==> src/rtl/energy_regulator.sv <==
// energy_regulator: saturating energy accumulator fed by the sleep controller.
// Prescales charge/drain requests into energy steps, holds the energy level,
// derives a 2-bit band indicator through a one-step-per-cycle state machine
// and pulses depleted/replenished when the level first reaches a rail.
// Optional feature macro: ENERGY_REGULATOR_HYSTERESIS_EN
//   defined   -> downward indicator moves need level < threshold - HYST
//   undefined -> downward indicator moves need level < threshold
module energy_regulator #(
    parameter int WIDTH      = 8,
    parameter int PRESCALE   = 16,
    parameter int INC_STEP   = 2,
    parameter int DEC_STEP   = 1,
    parameter int INIT_LEVEL = 128,
    parameter int T_LOW      = 64,
    parameter int T_MID      = 128,
    parameter int T_HIGH     = 192,
    parameter int HYST       = 8
) (
    input  logic             clk,
    input  logic             rst,
    input  logic             en_inc,
    input  logic             en_dec,
    output logic [WIDTH-1:0] energy_level,
    output logic [1:0]       energy_indicator,
    output logic             depleted,
    output logic             replenished
);

    // Indicator states; the encoding doubles as the published band code.
    localparam logic [1:0] ST_EXH       = 2'b00;
    localparam logic [1:0] ST_TIRED     = 2'b01;
    localparam logic [1:0] ST_NORMAL    = 2'b10;
    localparam logic [1:0] ST_ENERGETIC = 2'b11;

    // Band a level falls into, ignoring hysteresis.
    function automatic logic [1:0] bandOf(input int lvl);
        if (lvl < T_LOW)       return ST_EXH;
        else if (lvl < T_MID)  return ST_TIRED;
        else if (lvl < T_HIGH) return ST_NORMAL;
        else                   return ST_ENERGETIC;
    endfunction

    // Lower threshold of the band a state represents.
    function automatic int lowerThr(input logic [1:0] st);
        case (st)
            ST_TIRED:     return T_LOW;
            ST_NORMAL:    return T_MID;
            ST_ENERGETIC: return T_HIGH;
            default:      return 0;
        endcase
    endfunction

    localparam int               PCW       = (PRESCALE > 1) ? $clog2(PRESCALE) : 1;
    localparam logic [PCW-1:0]   PC_LAST   = PCW'(PRESCALE - 1);
    localparam logic [WIDTH:0]   MAX_EXT   = {1'b0, {WIDTH{1'b1}}};
    localparam logic [WIDTH-1:0] MAX_LEVEL = {WIDTH{1'b1}};
    localparam logic [WIDTH:0]   INC_W     = (WIDTH + 1)'(INC_STEP);
    localparam logic [WIDTH:0]   DEC_W     = (WIDTH + 1)'(DEC_STEP);
    localparam logic [WIDTH-1:0] INIT_W    = WIDTH'(INIT_LEVEL);
    localparam logic [1:0]       INIT_BAND = bandOf(INIT_LEVEL);
`ifdef ENERGY_REGULATOR_HYSTERESIS_EN
    localparam int               HYST_EFF  = HYST;
`else
    localparam int               HYST_EFF  = 0;
`endif

    logic [PCW-1:0]   pc_q, pc_d;
    logic             tick;
    logic [WIDTH-1:0] level_q, level_d;
    logic [WIDTH:0]   levelExt, sumInc;
    logic [1:0]       ind_q, ind_d, target;
    logic             depleted_q, depleted_d;
    logic             replenished_q, replenished_d;

    // Prescaler: free-running 0..PRESCALE-1 counter whose last count is the step tick.
    always_comb begin
        tick = (pc_q == PC_LAST);
        pc_d = tick ? '0 : pc_q + PCW'(1);
    end

    // Level step: saturating add/subtract on a tick, widened by one bit so neither rail wraps.
    always_comb begin
        levelExt = {1'b0, level_q};
        sumInc   = levelExt + INC_W;
        level_d  = level_q;
        if (tick && en_inc && !en_dec) begin
            level_d = (sumInc > MAX_EXT) ? MAX_LEVEL : sumInc[WIDTH-1:0];
        end else if (tick && en_dec && !en_inc) begin
            level_d = (levelExt < DEC_W) ? '0 : level_q - DEC_W[WIDTH-1:0];
        end
        depleted_d    = (level_d == '0) && (level_q != '0);
        replenished_d = (level_d == MAX_LEVEL) && (level_q != MAX_LEVEL);
    end

    // Indicator: move one band per cycle toward the level's band, downward only past the margin.
    always_comb begin
        target = bandOf(int'(level_q));
        ind_d  = ind_q;
        if (target > ind_q) begin
            ind_d = ind_q + 2'd1;
        end else if ((target < ind_q) && ((int'(level_q) + HYST_EFF) < lowerThr(ind_q))) begin
            ind_d = ind_q - 2'd1;
        end
    end

    // State registers with synchronous reset that also discards any pending tick.
    always_ff @(posedge clk) begin
        if (rst) begin
            pc_q          <= '0;
            level_q       <= INIT_W;
            ind_q         <= INIT_BAND;
            depleted_q    <= 1'b0;
            replenished_q <= 1'b0;
        end else begin
            pc_q          <= pc_d;
            level_q       <= level_d;
            ind_q         <= ind_d;
            depleted_q    <= depleted_d;
            replenished_q <= replenished_d;
        end
    end

    assign energy_level     = level_q;
    assign energy_indicator = ind_q;
    assign depleted         = depleted_q;
    assign replenished      = replenished_q;

endmodule

==> config.mk <==
export PLATFORM = asap7
export DESIGN_NAME = energy_regulator
export DESIGN_NICKNAME = d
export VERILOG_FILES = /design/src/rtl/energy_regulator.sv
export SDC_FILE = /design/constraint.sdc
export NUM_CORES = 1
export LEC_CHECK = 0
export BUFFER_PORTS_ARGS = -buffer_cell BUFx4_ASAP7_75t_R
export CORE_MARGIN = 1
export CORE_UTILIZATION = 60
export CORNER = BC
export CTS_CLUSTER_DIAMETER = 25
export CTS_CLUSTER_SIZE = 14
export DETAILED_ROUTE_END_ITERATION = 10
export PLACE_DENSITY = 0.84
export REMOVE_ABC_BUFFERS = 1
export SKIP_CTS_REPAIR_TIMING = 1
export SYNTH_ARGS = -nofsm -noshare
export SYNTH_HDL_FRONTEND = slang
export SYNTH_SLANG_ARGS = --single-unit
==> constraint.sdc <==
# times in ps, capacitances in fF
create_clock -name clk -period 420 [get_ports clk]
set_input_delay 42 -clock clk [delete_from_list [all_inputs] [get_ports clk]]
set_output_delay 42 -clock clk [all_outputs]
set_load 0.5 [all_outputs]
# After elaboration in Yosys (flattened, before gate mapping)
# Cells that the tools add are included.
[totals]
regBits = 16
in_bits = 4
out_inout_bits = 12
[classes]
addsub = 5
n_lt_le_gt_ge = 8
eq_ne = 6
muxes = 11
reduce_logical = 13
[op_table]
columns = ["cell", "count"]
rows = [
  ["less-than comparator 9 x 32 -> 1 bit", 1],
  ["2-to-1 mux 32 bit", 1],
  ["2-to-1 mux 8 bit", 4],
  ["one-hot mux 8 bit (3 select lines)", 1],
  ["less-than comparator 8 bit, second input constant", 2],
  ["adder 8 x 2 -> 9 bit, second input constant", 1],
  ["> comparator 9 x 8 -> 1 bit, second input constant", 1],
  ["equality test 8 bit, second input constant", 1],
  ["zero test 8 bit", 1],
  ["less-than comparator 8 x 1 -> 1 bit, second input constant", 1],
  ["less-than comparator 8 x 7 -> 1 bit, second input constant", 1],
  ["2-to-1 mux 2 bit", 4],
  ["inequality test 8 bit, second input constant", 1],
  ["nonzero test 8 bit", 1],
  ["subtractor 8 x 1 -> 8 bit, second input constant", 1],
  ["logical AND 1 bit", 7],
  ["adder 4 x 1 -> 4 bit, second input constant", 1],
  ["equality test 2 bit, second input constant", 2],
  ["equality test 4 bit, second input constant", 1],
  ["adder 2 x 1 -> 2 bit, second input constant", 1],
  ["equality test 2 x 1 -> 1 bit, second input constant", 1],
  ["> comparator 2 bit", 1],
  ["zero test 1 bit", 2],
  ["less-than comparator 2 bit", 1],
  ["other kinds (4)", 4],
]

# Longest topological paths before layout
# Gate-level depths: netlist of run 1.
[depth]
word_depth = 10
depth_mapped = 8
ltp_nobuf = 6

# Worst setup path before layout of run 1
# No wires, ideal clock.
[synth_path]
path_kind = "reg2reg"
from = "reg pc_q[0]"
to = "reg replenished_q, in the netlist replenished"
t_arrival_ps = 227.3
required_time_ps = 405.7
slack_ps = 178.4
stages_incl_launch_ff = 8
n_path_buf = 1
synth_period_minus_slack_ps = 241.6
cell_sequence = "DFFHQNx1 OR4x1 BUFx6f OR3x2 OR5x1 AO32x1 OR5x1 AOI211x1"
[synth_via]
elab_chain_len = 7
word_cells_on_any_way = 9
classes_between = "2 x eq/ne; 2 x mux; 5 x reduce/logical"
[synth_lines]
columns = ["element", "line_no", "source"]
rows = [
  ["from (decl)", "67", "logic [PCW-1:0] pc_q, pc_d;"],
  ["from (signal assigned)", "115", "pc_q <= pc_d;"],
  ["equality test 4 bit (*)", "77", "tick = (pc_q == PC_LAST);"],
  ["logical AND 1 bit (2 in series)", "88", "end else if (tick && en_dec && !en_inc) begin"],
  ["2-to-1 mux 8 bit", "88", ""],
  ["2-to-1 mux 8 bit (*)", "86", "if (tick && en_inc && !en_dec) begin"],
  ["equality test 8 bit (*)", "92", "replenished_d = (level_d == MAX_LEVEL) && (level_q != MAX_LEVEL);"],
  ["logical AND 1 bit (*)", "92", ""],
  ["to (signal assigned)", "119", "replenished_q <= replenished_d;"],
  ["to (decl)", "73", "logic replenished_q, replenished_d;"],
]
# Every way passes the cells marked *; elsewhere a longest branch is shown, timed or not.
# A chain may end at the register's enable or synchronous reset.

# Worst setup path in the final report of run 1
# Same ends and word-level chain as after synthesis.

==> flow_summary.ini, run 1 <==
[setup_path]
crit_buf_inv = 0
cp.arrival_ps = 283
setup.worst_path.start_class = register
crit_family = simple AND/OR/NAND/NOR gates
critPathCaptureType = register
worst-setup-path-type = register to register
cp_max_fo = 9
worstPathCellList = OR4x1 -> OR3x2 -> OR5x1 -> AO32x1 -> OR5x1 -> AOI211x1
crit_required_ps = 443
crit_top_cell = OR5x1
cpMaxStageDelayCell = OR4x1
max_stage_delay_ps = 51

[sta]
timing.hold.ws_ps = 27.87
finalSetupViolCount = 0
rsz0062_at_grt = no
fin_setup_tns_ps = 0
finalCritPeriodShare_pct = 61.89
skew_ps = 2.402
slew_violations = 0
finalHoldViolCount = 0
max_freq_mhz = 3847
tightest_slew_ps = 62.82
relSlewSlack_pct = 80.37
post-route-min-period_ps = 259.9
fin_ws_ps = 160.1

[place]
pre_cts_ws_ps = 161.1
place.gp.congestion = 0.5112
placedCellCount = 173
dp_hpwl_um = 216.1
placed_cell_area_um2 = 17.44
port_buffers = 15

[route]
detail-route-antenna-nets = 0
drtIter0Drc = 34
num_vias = 1148
drt-pass1-iter-count = 3
avgRoutedWirePerCell_um = 1.540
drt-vias-per-instance = 6.523
drt-total-wl_um = 271
drc_errors = 0

[power_and_ir_drop]
p_leak_nw = 11.42
power_density_nw_per_um2 = 5192
finalPower_uw = 91.67
peakVddDrop_mv = 4.126

[synth]
synth_seq_cells = 16
synth_top_area_cell = DFFHQNx1
yosys_warnings = 1
synth_cells = 131
synth.distinct_cells = 31
postSynthAreaPerCell_um2 = 0.1192
ys_seq_area_share_pct = 29.88
syn-cell-area_um2 = 15.62
ys_top_cells_by_area = DFFHQNx1 30%, NOR2x1 6.7%, NAND2x1 5.0%, INVx1 4.8%, OR3x1 4.5%
synth_top_area_share_pct = 29.88

[status]
status = finished, final reports clean

[final_layout]
syn2layout_area_growth_pct = 13.07
fin_cells = 176
drive_above_1_share_pct = 27.14
fillers = 125
fin_area_um2 = 17.66
num_antenna_cells = 0
final_core_util_pct = 72.34
nets = 146

[clock_tree]
cts_tree = done
h-tree-depth = 1
cts_sinks = 16
worstSkewPairLatency_ps = 32
root_buffer = BUFx2
clock_path_buffers = 2
cts_buffers = 3
clk_pin_slew_ps = 20

[grt]
grt_max_degree = 11
grt_overflow = 0
grt_pass1_wl_um = 456
grtUsageTotal_pct = 6.956
grt_pass1_vias = 1073

[hold_path]
hp-class = input port to register

[floorplan]
dieArea_um2 = 50.42
start_util_pct = 63.98
die_height_um = 7.101
coreArea_um2 = 24.41
die_w_um = 7.101
num_rows = 18
io_pins = 16

[job]
drv_cap = 0
## metal layers
layer	share of wire [%]	wire length (um)	track usage, %	up-vias
M1	-	-	-	471
M2	36	97	15.30	606
M3	52	141	14.00	60
M4	8.5	23	2.087	11
M5	3.0	8	2.474	0
M6	0	0	0	0
M7	0	0	0	-
## flip-flops by register name, indices dropped and copies added, names as in the netlist
register / count
replenished: 1
pc_q: 4
energy_indicator: 2
depleted: 1
energy_level: 8
## cells in the final DEF (no fill, tap or decap), drive strengths merged
cell type	Yosys	final
NOR3	3	3
OR2	1	1
XNOR2	4	4
OA211	1	1
OR3	9	9
OAI21	3	3
INV	18	18
AND3	5	5
OR5	5	5
XOR2	2	2
AOI21	2	2
AO32	4	4
OR4	4	4
AND4	2	2
MAJ	1	1
AOI211	2	2
NAND3	1	1
NAND2	9	9
OA21	4	4
BUF	9	18
AO221	1	1
NOR2	12	12
AND5	1	1
AO21	6	6
AND2	5	5
DFFHQN	16	16
OAI22	1	1
## power by group
group	switching, mW	internal, mW
registers	0.00127	0.0582
clock network	0.0168	0.00974
logic	0.00281	0.00279
## Yosys cell counts
library cell,n
BUFx6f,1
OR4x1,4
NOR3x1,3
BUFx2,6
OAI22x1,1
DFFHQNx1,16
OA21x2,4
NOR2x1,12
NAND2x1,9
OR5x1,5
NAND3x1,1
OR3x2,1
AOI21x1,2
INVx2,1
AOI211x1,2
XOR2x2,2
AND2x2,5
OAI21x1,3
MAJx2,1
AND5x1,1
OR3x1,8
AO21x1,6
AND4x1,2
AO32x1,4
INVx1,17
AO221x1,1
AND3x1,5
XNOR2x2,4
BUFx3,2
OR2x2,1
OA211x2,1
## final cells by class
type	instances	area, um^2	area share [%]
Tap cell	36	1.050	5.945
Timing Repair Buffer	15	1.531	8.671
Sequential cell	16	4.666	26.42
Inverter	18	0.8019	4.542
Clock buffer	3	0.2187	1.239
Multi-Input combinational cell	88	9.390	53.18
## kinds of logic after synthesis
family,share of synthesized area [%]
fa+ha+maj,0.8403
buf+inv,9.991
xor+xnor,6.162
compound gates,17.55
simple gates,35.57
flops,29.88
## worst paths after layout
kind | from | endpoint | slack [ps] | depth (start not counted)
min reg2reg | pc_q[3] | pc_q[3] | 46 | 2
max | pc_q[0] | replenished | 160 | 6
min | rst | energy_level[6] | 28 | 2
max reg2reg | pc_q[0] | replenished | 160 | 6
(Power assumes the default switching activity.)
==> inputs of run 2 (changes only) <==
--- a/config.mk
+++ b/config.mk
@@ -7,12 +7,12 @@
 export LEC_CHECK = 0
 export BUFFER_PORTS_ARGS = -buffer_cell BUFx4_ASAP7_75t_R
 export CORE_MARGIN = 1
-export CORE_UTILIZATION = 60
+export CORE_UTILIZATION = 51
 export CORNER = BC
 export CTS_CLUSTER_DIAMETER = 25
 export CTS_CLUSTER_SIZE = 14
 export DETAILED_ROUTE_END_ITERATION = 10
-export PLACE_DENSITY = 0.84
+export PLACE_DENSITY = 0.76
 export REMOVE_ABC_BUFFERS = 1
 export SKIP_CTS_REPAIR_TIMING = 1
 export SYNTH_ARGS = -nofsm -noshare
==> constraint.sdc (replaced) <==
# times in ps, capacitances in fF
create_clock -name clk -period 220 [get_ports clk]
set_input_delay 22 -clock clk [delete_from_list [all_inputs] [get_ports clk]]
set_output_delay 22 -clock clk [all_outputs]
set_load 0.5 [all_outputs]
==> run 2 against run 1 <==
- the run now ends with setup timing unresolved
- non-clock buffer count rose by 30
- register-to-register slack got worse by 170 ps
- worst setup slack got worse by 170 ps
- utilization decreased by 2.4 points
- maximum frequency rose by 15%
- highest routed layer unchanged
==> flow_summary.ini, run 2 (synthesis gave the netlist of run 1 again) <==
[status]
status = complete, but fails checks
violations = setup timing

[sta]
relSlewSlack_pct = 89.47
finalHoldViolCount = 0
rsz0062_at_grt = yes
post-route-min-period_ps = 225.5
slew_violations = 0
finalCritPeriodShare_pct = 102.5
tightest_slew_ps = 33.70
fin_ws_ps = -5.541
skew_ps = 2.666
max_freq_mhz = 4434
finalSetupViolCount = 2

[power_and_ir_drop]
peakVddDrop_mv = 5.173
power_density_nw_per_um2 = 9291
p_leak_nw = 16.03
finalPower_uw = 191.3

[grt]
grt_overflow = 0
grt_pass1_vias = 1210
grtUsageTotal_pct = 6.779
grt_use_m3_pct = 14.43
grt_max_degree = 11
grt_busiest_layer = M2
grtUsagem4_pct = 1.941
gr-usage-m2_pct = 14.90
grt_pass1_wl_um = 518

[place]
dp_hpwl_um = 253.5
place.gp.congestion = 0.4963
port_buffers = 15

[route]
drt-total-wl_um = 305
num_vias = 1307
drt-pass1-iter-count = 2
drt-vias-per-instance = 6.194
detail-route-antenna-nets = 0
avgRoutedWirePerCell_um = 1.445
drtIter0Drc = 19
drc_errors = 0

[final_layout]
num_antenna_cells = 0
final_core_util_pct = 69.90
largest_reg_flops = 8
mostFrequentLayoutCells = 29 x BUFx3, 17 x INVx1, 16 x DFFHQNx1
mostFrequentLayoutCell = BUFx3
drive_above_1_share_pct = 40.94
nets = 176
syn2layout_area_growth_pct = 31.84

[clock_tree]
cts_tree = done
root_buffer = BUFx2
h-tree-depth = 1
worstSkewPairLatency_ps = 32
clock_path_buffers = 2
cts_sinks = 16
clk_pin_slew_ps = 21
cts_buffers = 3

[hold_path]
hp-class = input port to register

[job]
drv_cap = 0

[setup_path]
cp_max_fo = 6
critPathCaptureType = register
cp.arrival_ps = 250
reg2reg_depth = 7
critPathCapture = replenished
critPathLaunch = pc_q[2]
r2r-end = replenished
worst-setup-path-type = register to register
setup.worst_path.start_class = register
r2r_start = pc_q[2]
crit_required_ps = 245
r2r_slack_ps = -6

[floorplan]
io_pins = 16
coreArea_um2 = 29.45
dieArea_um2 = 56.75
num_rows = 20
die_w_um = 7.533
die_height_um = 7.533
start_util_pct = 53.02
==> run 2: per-stage QoR <==
step           cells  hold WS (ps)  TNS, ps  instance area [um^2]  setup WS, ps
2_1_floorplan    122         18.40   -46.84                 14.86        -26.79
3_3_place_gp     206         45.09   -4.748                 20.15        -3.657
3_5_place_dp     206         44.92   -10.58                 20.15        -5.919
4_1_cts          210         8.492   -8.485                 20.48        -5.720
5_1_grt          211         7.935   -15.69                 20.59        -9.504
6_report         211         8.829   -8.163                 20.59        -5.541
==> run 2: critical path: stages, from the launching register on <==
cell	delay (ps)
DFFHQNx1	41
OR4x2	40
OR3x2	32
BUFx3	18
OR3x1	18
AO32x1	25
OR5x1	33
AOI211x1	11
==> run 2: power breakdown <==
| part | switching [mW] | leakage, nW | total [mW] | internal [mW] |
|---|---|---|---|---|
| Sequential | 0.000908 | 2.54 | 0.112 | 0.111 |
| Clock | 0.0344 | 0.217 | 0.0638 | 0.0294 |
| Combinational | 0.00772 | 13.3 | 0.0156 | 0.00785 |
| Total | 0.0430 | 16.0 | 0.191 | 0.148 |
==> run 2: final cells by class <==
class / count / area (um^2)
Fill cell: 164 / 8.865
Inverter: 18 / 0.8019
Sequential cell: 16 / 4.666
Multi-Input combinational cell: 88 / 9.404
Tap cell: 40 / 1.166
Timing Repair Buffer: 45 / 4.214
Clock buffer: 4 / 0.3353
==> run 2: worst min-delay path by stage <==
stage                                  to  cells past startpoint  from  slack [ps]
after floorplan           energy_level[5]                      1   rst          18
after global placement    energy_level[3]                      2   rst          45
after detailed placement  energy_level[1]                      2   rst          45
after CTS                 energy_level[5]                      2   rst           8
after global routing      energy_level[5]                      2   rst           8
final                     energy_level[1]                      2   rst           9
==> run 2: routing by layer <==
layer  wire length (um)  vias up
M1                    -      532
M7                    0        -
M2                  116      688
M4                   27       11
M5                    7        0
M6                    0        0
M3                  154       76
==> inputs of run 3 (changes only) <==
--- a/config.mk
+++ b/config.mk
@@ -18,3 +18,4 @@
 export SYNTH_ARGS = -nofsm -noshare
 export SYNTH_HDL_FRONTEND = slang
 export SYNTH_SLANG_ARGS = --single-unit
+export TNS_END_PERCENT = 1
==> run 3 against run 2 <==
- the flow still finishes with violations (setup timing)
- worst setup slack about the same
- non-clock buffer count unchanged
- critical path depth unchanged
- flip-flop and latch count unchanged
- hold slack about the same
- register-to-register slack about the same
- maximum frequency about the same
==> flow_summary.ini, run 3 (synthesis gave the netlist of run 1 again) <==
[sta]
skew_ps = 2.854
relSlewSlack_pct = 89.46
slew_violations = 0
finalSetupViolCount = 2
max_freq_mhz = 4434
rsz0062_at_grt = yes
post-route-min-period_ps = 225.6
fin_ws_ps = -5.551
finalHoldViolCount = 0
finalCritPeriodShare_pct = 102.5
tightest_slew_ps = 33.74

[status]
violations = setup timing
status = complete, but fails checks

[final_layout]
drive_above_1_share_pct = 40.94
num_antenna_cells = 0
syn2layout_area_growth_pct = 31.84
largest_reg_flops = 8
nets = 176
mostFrequentLayoutCell = BUFx3
fin_area_um2 = 20.59
mostFrequentLayoutCells = 29 x BUFx3, 17 x INVx1, 16 x DFFHQNx1

[setup_path]
crit_required_ps = 245
cpMaxStageDelayCell = DFFHQNx1
setup.worst_path.start_class = register
crit_family = simple AND/OR/NAND/NOR gates
worstPathCellList = OR4x2 -> OR3x2 -> BUFx3 -> OR3x1 -> AO32x1 -> OR5x1 -> AOI211x1
worst-setup-path-type = register to register
cp_max_fo = 6
cp.arrival_ps = 251
critPathCaptureType = register
crit_buf_inv = 1
max_stage_delay_ps = 41

[clock_tree]
clock_path_buffers = 2
h-tree-depth = 1
root_buffer = BUFx2
cts_buffers = 3
cts_tree = done
worstSkewPairLatency_ps = 32
clk_pin_slew_ps = 22
cts_sinks = 16

[route]
avgRoutedWirePerCell_um = 1.450
drt-pass1-iter-count = 2
drc_errors = 0
wl_m2_um = 120
wl_m3_um = 154
detail-route-antenna-nets = 0
drt-total-wl_um = 306
dr.max_layer_used = M5
drt-vias-per-instance = 6.175
drtIter0Drc = 22
m4_wirelength_um = 24
num_vias = 1303

[place]
place.gp.congestion = 0.4963
pre_cts_ws_ps = -5.919
port_buffers = 15
dp_hpwl_um = 253.5
placed_cell_area_um2 = 20.15

[grt]
grt_max_degree = 11
grt_overflow = 0
grt_pass1_vias = 1210
grt_pass1_wl_um = 518
grtUsageTotal_pct = 6.779

[floorplan]
num_rows = 20
start_util_pct = 53.02
coreArea_um2 = 29.45
io_pins = 16
dieArea_um2 = 56.75
die_w_um = 7.533
die_height_um = 7.533

[power_and_ir_drop]
p_leak_nw = 16.03
peakVddDrop_mv = 5.203
power_density_nw_per_um2 = 9310

[job]
drv_cap = 0

[hold_path]
hp-class = input port to register
==> run 3: worst paths after layout <==
check | start | to | slack (ps) | cells past startpoint
worst max-delay path | pc_q[2] | replenished | -6 | 7
worst min-delay path | rst | energy_level[1] | 9 | 2
worst max register to register | pc_q[2] | replenished | -6 | 7
worst min register to register | energy_indicator[0] | energy_indicator[1] | 54 | 2
==> run 3: through the flow <==
step	std cells	setup TNS, ps	power, mW	util (%)	hold slack [ps]
6_report	211	-8.248	0.1917	69.90	8.793
5_1_grt	211	-15.69	0.1972	69.90	7.935
4_1_cts	210	-8.485	0.1927	69.55	8.492
3_5_place_dp	206	-10.58	0.1313	68.42	44.92
3_3_place_gp	206	-4.748	0.1310	68.42	45.09
2_1_floorplan	122	-46.84	0.1236	-	18.40
==> run 3: where the power goes <==
group,switching (mW),total (mW),internal [mW]
clock,0.0348,0.0641,0.0294
sequential,0.000908,0.112,0.111
combinational,0.00774,0.0156,0.00785
total,0.0434,0.192,0.148
==> run 3: final cells by class <==
type / count / area [um^2]
fill: 164 / 8.865
inverter: 18 / 0.8019
tap: 40 / 1.166
timing repair buffer: 45 / 4.214
multi-input combinational: 88 / 9.404
sequential: 16 / 4.666
clock buffer: 4 / 0.3353
==> run 3: per-layer routing <==
layer | track usage [%] | up-vias
M5 | 1.542 | 0
M4 | 1.941 | 11
M7 | 0 | -
M3 | 14.43 | 71
M1 | - | 532
M6 | 0 | 0
M2 | 14.90 | 689
